### src/rtl/wormhole_packetizer.sv
// Wormhole packetizer: turns a descriptor plus a stream of payload words into
// HEAD / BODY... / TAIL flits for a router input channel.
module wormhole_packetizer #(
    parameter int FLIT_DATA_W = 8,
    parameter int FLIT_ID_W   = 2,
    parameter int ROW_ADDR_W  = 2,
    parameter int COL_ADDR_W  = 2,
    parameter int HOP_CNT_W   = 4,
    parameter int LEN_W       = 4
) (
    input  logic                           clk_i,
    input  logic                           rst_i,
    input  logic                           pkt_vld_i,
    output logic                           pkt_rdy_o,
    input  logic [ROW_ADDR_W-1:0]          pkt_row_i,
    input  logic [COL_ADDR_W-1:0]          pkt_col_i,
    input  logic [LEN_W-1:0]               pkt_len_i,
    input  logic [FLIT_DATA_W-1:0]         pld_data_i,
    input  logic                           pld_vld_i,
    output logic                           pld_rdy_o,
    output logic [FLIT_DATA_W+FLIT_ID_W-1:0] flit_o,
    output logic                           flit_vld_o,
    input  logic                           flit_rdy_i,
    output logic                           busy_o
);

    // Hop count (always zero at injection) and unused bits share the header LSBs.
    localparam int PAD_W = FLIT_DATA_W - ROW_ADDR_W - COL_ADDR_W;

    localparam logic [FLIT_ID_W-1:0] ID_HEAD = FLIT_ID_W'(1);
    localparam logic [FLIT_ID_W-1:0] ID_BODY = FLIT_ID_W'(2);
    localparam logic [FLIT_ID_W-1:0] ID_TAIL = FLIT_ID_W'(3);

    if (ROW_ADDR_W + COL_ADDR_W + HOP_CNT_W > FLIT_DATA_W) begin : g_bad_cfg
        $error("wormhole_packetizer: header fields do not fit in FLIT_DATA_W");
    end

    typedef enum logic [1:0] {
        S_IDLE    = 2'd0,
        S_HEAD    = 2'd1,
        S_PAYLOAD = 2'd2
    } state_e;

    state_e                           state_q;
    logic [ROW_ADDR_W-1:0]            row_q;
    logic [COL_ADDR_W-1:0]            col_q;
    logic [LEN_W-1:0]                 rem_q;
    logic                             last_q;
    logic [FLIT_DATA_W+FLIT_ID_W-1:0] flit_q;
    logic                             flit_vld_q;

    logic pkt_acc;
    logic pld_acc;
    logic flit_xfer;

    assign pkt_rdy_o  = (state_q == S_IDLE) && !rst_i;
    assign pkt_acc    = pkt_vld_i && pkt_rdy_o;
    assign flit_xfer  = flit_vld_q && flit_rdy_i;
    // last_q stops intake once the TAIL word sits in the output register.
    assign pld_rdy_o  = (state_q == S_PAYLOAD) && !last_q && (!flit_vld_q || flit_rdy_i);
    assign pld_acc    = pld_vld_i && pld_rdy_o;
    assign flit_o     = flit_q;
    assign flit_vld_o = flit_vld_q;
    assign busy_o     = (state_q != S_IDLE) || flit_vld_q;

    always_ff @(posedge clk_i or posedge rst_i) begin
        if (rst_i) begin
            state_q    <= S_IDLE;
            row_q      <= '0;
            col_q      <= '0;
            rem_q      <= '0;
            last_q     <= 1'b0;
            flit_q     <= '0;
            flit_vld_q <= 1'b0;
        end else begin
            case (state_q)
                S_IDLE: begin
                    if (pkt_acc) begin
                        row_q   <= pkt_row_i;
                        col_q   <= pkt_col_i;
                        rem_q   <= pkt_len_i;
                        last_q  <= 1'b0;
                        state_q <= S_HEAD;
                    end
                end
                S_HEAD: begin
                    flit_q     <= {ID_HEAD, row_q, col_q, {PAD_W{1'b0}}};
                    flit_vld_q <= 1'b1;
                    state_q    <= S_PAYLOAD;
                end
                S_PAYLOAD: begin
                    if (pld_acc) begin
                        flit_q     <= {(rem_q == '0) ? ID_TAIL : ID_BODY, pld_data_i};
                        flit_vld_q <= 1'b1;
                        if (rem_q != '0) begin
                            rem_q <= rem_q - LEN_W'(1);
                        end else begin
                            last_q <= 1'b1;
                        end
                    end else if (flit_xfer) begin
                        flit_vld_q <= 1'b0;
                        if (last_q) begin
                            last_q  <= 1'b0;
                            state_q <= S_IDLE;
                        end
                    end
                end
                default: state_q <= S_IDLE;
            endcase
        end
    end

endmodule

### config.mk
export PLATFORM = asap7
export DESIGN_NAME = wormhole_packetizer
export DESIGN_NICKNAME = d
export VERILOG_FILES = /design/src/rtl/wormhole_packetizer.sv
export SDC_FILE = /design/constraint.sdc
export NUM_CORES = 1
export LEC_CHECK = 0
export BUFFER_PORTS_ARGS = -buffer_cell BUFx2_ASAP7_75t_R
export CAP_MARGIN = 20
export CELL_PAD_IN_SITES_DETAIL_PLACEMENT = 1
export CELL_PAD_IN_SITES_GLOBAL_PLACEMENT = 1
export CORE_MARGIN = 1.2
export CORE_UTILIZATION = 37
export CORNER = BC
export DETAILED_ROUTE_END_ITERATION = 10
export PLACE_DENSITY = 0.84
export SYNTH_ARGS = -nofsm -noshare
export SYNTH_HDL_FRONTEND = slang
export SYNTH_SLANG_ARGS = --single-unit
export TNS_END_PERCENT = 30
### constraint.sdc
# times in ps, capacitances in fF
create_clock -name clk_i -period 162 [get_ports clk_i]
set_clock_uncertainty 15 [all_clocks]
set_input_delay 16.2 -clock clk_i [delete_from_list [all_inputs] [get_ports clk_i]]
set_output_delay 16.2 -clock clk_i [all_outputs]
set_load 2 [all_outputs]
==> results.txt, run 1 <==
CP top delay family -> flip-flops
syn_area_per_cell -> 0.149 sq um
Crit Path Class -> reg2out
die height -> 9.14 um
M3 routed WL -> 286 um
Power Dens Cells -> 44800 nW/um^2
Worst Tran Pin Value -> 56.5 ps
Final setup viols -> 25
crit path cell chain -> BUFx3 > AND3x1 > INVx1 > BUFx3
share of cells above drive strength 1 -> 53.4%
internal cell power -> 0.762 mW
Reg clk slew, reported paths -> 29 ps
switching power total -> 0.473 mW
initial DRC count -> 29
fmax -> 5400 MHz
crit path buf inv count -> 3
clock latency on the worst-skew pair -> 37 ps
Pre-Repair DR Iteration Count -> 3
Fillers -> 350
FF+latch count, synth -> 22
setup slack after layout -> -23.1 ps
first-pass GRT wire length -> 823 um
max-slew headroom at the worst pin -> 82.3%
ant diodes -> 0
Final HPWL DP -> 330 um
fin crit period -> 185 ps
Area growth, synth to finish -> 63.9%
RePlAce Congestion -> 0.553
Post-Syn Area -> 16.8 sq um
drt drc -> 0
max incr delay on CP -> 59 ps
via/cell ratio -> 5.82
commonest cells after routing, fill and taps aside -> BUFx2, BUFx3, DFFASRHQNx1, TIEHIx1, INVx1
Worst IR Drop VDD -> 7.95 mV
GRT overflow -> 0
wire length per cell -> 1.89 um
most common cell after layout, fill and taps aside -> BUFx2
CP startpoint kind -> flip-flop
num rows -> 24
GRT Total Usage -> 7.50%
outcome -> finished, violations left
library cells used by synthesis -> 28
failing checks -> setup timing
I/O Buffers -> 34
fin. max-slew vios -> 0
leak pwr -> 14.2 nW
Root Buffer -> BUFx2
core area -> 43.4 sq um
synth warn -> 1
Combinational Power Share -> 59.1%
Horiz. Die Dim -> 9.14 um
total CTS buffers -> 3
clock sinks -> 22
clock buffer depth -> 2
Switching Fraction -> 38.3%
M2 WL -> 188 um
Post-Synthesis Cells -> 113
Final Cycle Share -> 114%
largest net degree at the start of global routing -> 23
Critical Path AT -> 154 ps
MaxCap Viol Count -> 0
Flop pwr share -> 32.9%
Routed Antenna Nets -> 0
top routing layer in use -> M5
via count -> 1654
worst-path fanout max -> 3
Critical Path RT -> 131 ps
io pins -> 35
fin area -> 27.6 sq um
M4 WL post-DR -> 38 um
RSZ-0062 raised after global routing -> true
post-place instance area -> 23.4 sq um
H-tree depth -> 1
overall routed net length -> 536 um
CTS tree -> done
slowest CP cell -> DFFASRHQNx1
CP endpoint kind -> output pin
power share of the clock group -> 8.1%
Hold WS -> 0.835 ps
die area -> 83.6 sq um
fin nets -> 258
final hold vios -> 0
cell mode on critical path -> BUFx3
Seq/Total Area, Yosys -> 49.6%
initial core utilization -> 38.8%
vias in the first global route -> 1631
Hold Path Class -> in2reg
==> layer usage <==
metal  vias to the layer above  GRT usage (%)
M6                           0              0
M2                         914           14.9
M4                          24           1.33
M1                         612              -
M3                         104           16.9
M5                           0           2.72
M7                           -              0
==> cells in the mapped netlist, drive strengths merged <==
cell type   n  area share [%]
NAND2       9             4.7
NAND3       1            0.95
AND2        1            0.87
AND5        2             1.4
OA31        1             1.3
AO21        9             4.7
AOI21       3             2.1
BUF         4             2.3
AND3        8             4.2
INV        23             6.9
AO32        2             1.5
OR5         1            0.69
AND4        2             1.4
NOR2        4             2.1
OA21        6             3.6
TIEHI       1            0.26
OAI21       1            0.69
AOI211      2             2.1
OR4         1            0.61
AO22        6             4.7
AO221       3             2.6
DFFASRHQN  22              50
AOI22       1            0.87
==> worst paths after layout <==
kind	end	cells past startpoint	slack, ps	startpoint
max	busy_o	4	-23	state_q[1]$_DFFE_PP0P_
min	rem_q[2]$_DFFE_PP0P_	4	0.8	pkt_len_i[2]
max reg2reg	rem_q[1]$_DFFE_PP0P_	6	-22	state_q[1]$_DFFE_PP0P_
min reg2reg	flit_o[8]$_DFFE_PP0P_	1	25	flit_o[8]$_DFFE_PP0P_
max in group asynchronous	rem_q[0]$_DFFE_PP0P_	4	109	rst_i
min in group asynchronous	row_q[1]$_DFFE_PP0P_	4	3	rst_i
==> layout make-up <==
type	count	area, sq um	share of cell area (%)
Timing Repair Buffer	102	8.37	30.4
Multi-Input combinational cell	63	7.01	25.4
Tap cell	48	1.40	5.08
Clock inverter	1	0.0729	0.264
Inverter	23	1.20	4.34
Sequential cell	22	8.34	30.2
Tie cell	22	0.962	3.49
Clock buffer	3	0.219	0.793
==> power groups by stage <==
| stage | Combinational (mW) | Clock, mW | Sequential [mW] |
|---|---|---|---|
| after global routing | 0.757 | 0.103 | 0.410 |
| after detailed placement | 0.621 | 0 | 0.408 |
| after global placement | 0.608 | 0 | 0.406 |
| after CTS | 0.702 | 0.0965 | 0.402 |
| final | 0.729 | 0.0997 | 0.406 |
| after floorplan | 0.389 | 0 | 0.412 |
==> repair_timing <==
| item | in CTS | in global routing |
|---|---|---|
| cloned | 0 | 0 |
| setup endpoints to repair | 24 | 25 |
| hold endpoints to repair | 39 | 3 |
| hold buffers | 37 | 3 |
| setup buffers | 6 | 0 |
| pin swaps | 10 | 4 |
| gates resized for setup | 15 | 4 |
==> tightest hold or removal path: stages <==
cell and delay (ps):
BUFx2 10, BUFx2 12, AO22x1 14, AO21x1 14
==> logic make-up (layout without fill, tap and decap cells) <==
kind of cell,Yosys count,count (layout),synth area share [%]
other,1,22,0.260
AO/OA/AOI/OAI,34,34,24.1
flip-flops,22,22,49.6
buffers and inverters,27,129,9.27
AND/OR/NAND/NOR,29,29,16.8
==> flip-flops by register name (all words and copies together) (netlist names) <==
| register | cells |
|---|---|
| flit_o | 10 |
| flit_vld_o | 1 |
| rem_q | 4 |
| col_q | 2 |
| state_q | 2 |
| last_q | 1 |
| row_q | 2 |
==> through the flow <==
| step | setup slack (ps) | utilization (%) | setup TNS [ps] | total power [mW] | cells |
|---|---|---|---|---|---|
| finish | -23.1 | 63.5 | -329 | 1.23 | 284 |
| global route | -26.7 | 63.5 | -411 | 1.27 | 284 |
| CTS | -23.0 | 62.8 | -303 | 1.20 | 281 |
| detailed placement | -19.7 | 53.9 | -261 | 1.03 | 234 |
| global placement | -14.8 | 53.9 | -195 | 1.01 | 234 |
| floorplan | -23.9 | - | -218 | 0.801 | 134 |
(Power assumes the default switching activity.)
==> inputs of run 2 (changes only) <==
--- a/config.mk
+++ b/config.mk
@@ -5,15 +5,16 @@
 export SDC_FILE = /design/constraint.sdc
 export NUM_CORES = 1
 export LEC_CHECK = 0
-export BUFFER_PORTS_ARGS = -buffer_cell BUFx2_ASAP7_75t_R
 export CAP_MARGIN = 20
 export CELL_PAD_IN_SITES_DETAIL_PLACEMENT = 1
 export CELL_PAD_IN_SITES_GLOBAL_PLACEMENT = 1
 export CORE_MARGIN = 1.2
-export CORE_UTILIZATION = 37
+export CORE_UTILIZATION = 44
 export CORNER = BC
 export DETAILED_ROUTE_END_ITERATION = 10
+export DONT_BUFFER_PORTS = 1
 export PLACE_DENSITY = 0.84
+export SETUP_SLACK_MARGIN = 5.0
 export SYNTH_ARGS = -nofsm -noshare
 export SYNTH_HDL_FRONTEND = slang
 export SYNTH_SLANG_ARGS = --single-unit
==> results.txt, run 2 (synthesis results as in run 1) <==
outcome -> finished, violations left
failing checks -> setup timing
total CTS buffers -> 3
Routed Antenna Nets -> 0
die area -> 73.7 sq um
Combinational Power Share -> 56.5%
via/cell ratio -> 6.48
commonest cells after routing, fill and taps aside -> BUFx2, DFFASRHQNx1, TIEHIx1, BUFx3, INVx1
wire length per cell -> 2.47 um
fin nets -> 251
Largest register FFs -> 10
Final setup viols -> 24
dpl ws -> -16.9 ps
core area -> 36.2 sq um
most common cell after layout, fill and taps aside -> BUFx2
share of cells above drive strength 1 -> 51.5%
clock latency on the worst-skew pair -> 38 ps
worst-path fanout max -> 4
largest net degree at the start of global routing -> 16
slowest CP cell -> DFFASRHQNx1
CP startpoint kind -> flip-flop
Area growth, synth to finish -> 59.5%
Final HPWL DP -> 295 um
fin. max-slew vios -> 0
initial core utilization -> 46.4%
Switching Fraction -> 40.8%
RePlAce Congestion -> 0.508
M3 routed WL -> 367 um
RSZ-0062 raised after global routing -> true
CP endpoint kind -> flip-flop
placed insts -> 199
internal cell power -> 0.700 mW
CTS tree -> done
num rows -> 22
ant diodes -> 0
drt drc -> 0
setup slack after layout -> -27.3 ps
Power Dens Cells -> 44000 nW/um^2
M4 WL post-DR -> 55 um
switching power total -> 0.482 mW
max incr delay on CP -> 63 ps
fin crit period -> 189 ps
Reg clk slew, reported paths -> 32 ps
Crit Path Class -> reg2reg
initial DRC count -> 23
Pre-Repair DR Iteration Count -> 2
GRT overflow -> 0
die height -> 8.58 um
Worst Tran Pin Value -> 47.6 ps
H-tree depth -> 1
Root Buffer -> BUFx2
MaxCap Viol Count -> 0
Flop pwr share -> 34.7%
Critical Path RT -> 175 ps
power share of the clock group -> 8.8%
first-pass GRT wire length -> 890 um
M2 WL -> 210 um
Horiz. Die Dim -> 8.58 um
Worst IR Drop VDD -> 12.4 mV
Critical Path AT -> 202 ps
final hold vios -> 0
GRT Total Usage -> 9.61%
max-slew headroom at the worst pin -> 85.1%
io pins -> 35
via count -> 1769
clock sinks -> 22
I/O Buffers -> 0
crit path buf inv count -> 3
Hold Path Class -> in2reg
overall routed net length -> 674 um
CP top delay family -> flip-flops
vias in the first global route -> 1623
Final Cycle Share -> 117%
leak pwr -> 13.8 nW
clock buffer depth -> 2
non-filler cells, final -> 273
fmax -> 5280 MHz
crit path cell chain -> INVx5 > OR4x1 > BUFx6f > INVx8 > AO21x1 > AO32x2
run 2: cell types whose count changed in the layout (fill, tap and decap cells not counted):
cell,delta
AND3x1,-1
AND3x4,+1
AO22x1,+3
AO22x2,-3
BUFx2,-3
BUFx3,-2
BUFx6f,-2
INVx1,-1
INVx2,+2
INVx3,-1
run 2: worst min-delay path, stage by stage:
cell and delay (ps):
BUFx2 11, BUFx2 12, BUFx2 12, AO221x1 18
run 2: layout make-up:
type / instances / area, sq um
fill: 314 / 9.40
sequential: 22 / 8.34
timing repair buffer: 95 / 7.68
multi-input combinational: 63 / 7.09
tap: 44 / 1.28
inverter: 23 / 1.20
tie: 22 / 0.962
clock buffer: 3 / 0.219
clock inverter: 1 / 0.0729
run 2: repair_timing:
| item | 4_1_cts | 5_1_grt |
|---|---|---|
| gates cloned | 0 | 0 |
| setup endpoints to repair | 24 | 26 |
| resized for setup | 3 | 5 |
| hold buffers | 61 | 6 |
| pin swaps | 6 | 2 |
| endpoints found under the hold margin | 43 | 6 |
| setup buffers | 1 | 2 |
run 2: worst paths after layout:
kind                       slack [ps]                     end              startpoint  cells past startpoint
setup / recovery                  -27    rem_q[1]$_DFFE_PP0P_  state_q[1]$_DFFE_PP0P_                      6
hold / removal                      2   flit_o[6]$_DFFE_PP0P_           pld_data_i[6]                      4
setup reg to reg                  -27    rem_q[1]$_DFFE_PP0P_  state_q[1]$_DFFE_PP0P_                      6
hold reg to reg                    25   flit_o[8]$_DFFE_PP0P_   flit_o[8]$_DFFE_PP0P_                      1
max in group asynchronous          93  state_q[1]$_DFFE_PP0P_                   rst_i                      6
min in group asynchronous          13  state_q[0]$_DFFE_PP0P_                   rst_i                      5
run 2: power groups by stage:
stage          logic (mW)  registers [mW]  clock network (mW)
2_1_floorplan       0.389           0.412                   0
3_3_place_gp        0.553           0.405                   0
3_5_place_dp        0.561           0.407                   0
4_1_cts             0.610           0.401              0.0974
5_1_grt             0.691           0.413               0.107
6_report            0.667           0.410               0.104
run 2: through the flow:
step | power [mW] | hold slack (ps) | setup TNS, ps | util (%) | cell area (sq um)
5_1_grt | 1.21 | 0.829 | -508 | 74.1 | 26.8
3_3_place_gp | 0.957 | 5.20 | -159 | 58.2 | 21.1
4_1_cts | 1.11 | 0.343 | -321 | 72.0 | 26.1
6_report | 1.18 | 1.54 | -457 | 74.1 | 26.8
2_1_floorplan | 0.801 | 4.95 | -218 | - | 17.8
3_5_place_dp | 0.968 | 5.24 | -209 | 58.2 | 21.1
run 2: layer usage:
layer,global-route usage [%],share of wire (%),vias to the layer above
M1,-,-,598
M2,17.6,31,984
M3,22.5,54,149
M4,2.34,8.2,38
M5,3.63,5.9,0
M6,0,0,0
M7,0,0,-
==> inputs of run 3 (changes only) <==
--- a/config.mk
+++ b/config.mk
@@ -8,12 +8,13 @@
 export CAP_MARGIN = 20
 export CELL_PAD_IN_SITES_DETAIL_PLACEMENT = 1
 export CELL_PAD_IN_SITES_GLOBAL_PLACEMENT = 1
+export CORE_ASPECT_RATIO = 2
 export CORE_MARGIN = 1.2
-export CORE_UTILIZATION = 44
+export CORE_UTILIZATION = 40
 export CORNER = BC
 export DETAILED_ROUTE_END_ITERATION = 10
 export DONT_BUFFER_PORTS = 1
-export PLACE_DENSITY = 0.84
+export PLACE_DENSITY = 0.79
 export SETUP_SLACK_MARGIN = 5.0
 export SYNTH_ARGS = -nofsm -noshare
 export SYNTH_HDL_FRONTEND = slang
==> constraint.sdc (replaced) <==
# times in ps, capacitances in fF
create_clock -name clk_i -period 162 [get_ports clk_i]
set_clock_uncertainty 15 [all_clocks]
set_input_delay 8.1 -clock clk_i [delete_from_list [all_inputs] [get_ports clk_i]]
set_output_delay 8.1 -clock clk_i [all_outputs]
set_load 2 [all_outputs]
==> results.txt, run 3 (synthesis results as in run 1) <==
outcome -> finished, violations left
failing checks -> setup timing
Final Cycle Share -> 116%
Final HPWL DP -> 334 um
via count -> 1685
CTS tree -> done
Crit Path Class -> reg2reg
fin nets -> 254
H-tree depth -> 1
die height -> 11.6 um
slowest CP cell -> DFFASRHQNx1
clock latency on the worst-skew pair -> 37 ps
Horiz. Die Dim -> 6.99 um
ant diodes -> 0
RePlAce Congestion -> 0.523
Critical Path AT -> 199 ps
dpl ws -> -18.0 ps
commonest cells after routing, fill and taps aside -> BUFx2, DFFASRHQNx1, TIEHIx1, INVx1, BUFx3
total CTS buffers -> 3
Reg area -> 8.34 sq um
wire length per cell -> 2.09 um
clock sinks -> 22
GRT overflow -> 0
leak pwr -> 13.8 nW
Multi-input gate area -> 7.13 sq um
Power Dens Cells -> 41200 nW/um^2
Hold WS -> 1.66 ps
fin crit period -> 187 ps
Area growth, synth to finish -> 64.8%
MaxCap Viol Count -> 0
initial DRC count -> 15
I/O Buffers -> 0
drt drc -> 0
CP startpoint kind -> flip-flop
num rows -> 33
core area -> 40.4 sq um
max incr delay on CP -> 62 ps
Pwr Total -> 1.14 mW
share of cells above drive strength 1 -> 52.6%
via/cell ratio -> 5.65
overall routed net length -> 622 um
Final Util -> 68.6%
TNS Setup -> -380 ps
Fillers -> 343
Worst R2R Setup Slack -> -25 ps
io pins -> 35
fmax -> 5340 MHz
Pre-Repair DR Iteration Count -> 2
Routed Antenna Nets -> 0
worst-path fanout max -> 8
crit path cell chain -> INVx5 > OR4x1 > BUFx6f > INVx8 > AO21x1 > AO32x2
Root Buffer -> BUFx2
Reg clk slew, reported paths -> 29 ps
Hold Path Class -> in2reg
most common cell after layout, fill and taps aside -> BUFx2
final hold vios -> 0
setup slack after layout -> -25.3 ps
largest net degree at the start of global routing -> 15
GRT Total Usage -> 9.63%
initial core utilization -> 41.6%
CP endpoint kind -> flip-flop
max-slew headroom at the worst pin -> 84.4%
Critical Path RT -> 174 ps
vias in the first global route -> 1771
die area -> 80.8 sq um
Largest register FFs -> 10
RSZ-0062 raised after global routing -> true
first-pass GRT wire length -> 957 um
fin. max-slew vios -> 0
Worst IR Drop VDD -> 11.1 mV
Worst Tran Pin Value -> 49.8 ps
clock buffer depth -> 2
Final setup viols -> 24
==> run 3: stage by stage <==
| step | cells | area, sq um |
|---|---|---|
| after floorplan | 134 | 17.8 |
| after global placement | 218 | 21.5 |
| after detailed placement | 218 | 21.5 |
| after CTS | 298 | 27.7 |
| after global routing | 298 | 27.7 |
| final | 298 | 27.7 |
==> run 3: cell type report <==
| cell class | instances | share of cell area, % |
|---|---|---|
| inverter | 23 | 4.26 |
| sequential | 22 | 30.1 |
| tie | 22 | 3.47 |
| multi-input combinational | 63 | 25.7 |
| clock buffer | 3 | 0.789 |
| clock inverter | 1 | 0.263 |
| timing repair buffer | 98 | 28.5 |
| tap | 66 | 6.94 |
==> run 3: repair_timing <==
| action | CTS | global route |
|---|---|---|
| hold buffers | 72 | 0 |
| endpoints found under the setup margin | 24 | 25 |
| setup buffers | 3 | 0 |
| endpoints found under the hold margin | 44 | 0 |
| pin swaps | 13 | 2 |
| gates resized for setup | 9 | 1 |
| gates cloned | 1 | 0 |
==> run 3: worst paths after layout <==
check / start / end / cells after the start
max reg2reg: state_q[1]$_DFFE_PP0P_ / rem_q[1]$_DFFE_PP0P_ / 6
min reg2reg: flit_o[8]$_DFFE_PP0P_ / flit_o[8]$_DFFE_PP0P_ / 1
max: state_q[1]$_DFFE_PP0P_ / rem_q[1]$_DFFE_PP0P_ / 6
min in group asynchronous: rst_i / state_q[1]$_DFFE_PP0P_ / 6
max in group asynchronous: rst_i / row_q[0]$_DFFE_PP0P_ / 7
min: flit_rdy_i / flit_vld_o$_DFFE_PP0P_ / 5
==> run 3: worst max-delay path, delay by kind of cell, from the launching register on <==
family | cells | cell delay, ps
compound gates | 2 | 33
flops | 1 | 62
simple gates | 1 | 29
buf+inv | 3 | 35
==> run 3: layer usage <==
metal,share of wire (%),vias up,GRT usage (%),routed length [um]
M1,-,604,-,-
M2,27,908,15.9,171
M3,59,137,23.6,366
M4,7.7,36,2.40,48
M5,5.6,0,4.12,35
M6,0,0,0,0
M7,0,-,0,0
==> run 3: power by group <==
group	internal, mW	switching, mW	leakage (nW)
Sequential	0.338	0.0691	2.55
Combinational	0.315	0.324	11.0
Clock	0.0290	0.0685	0.179
Total	0.682	0.461	13.8
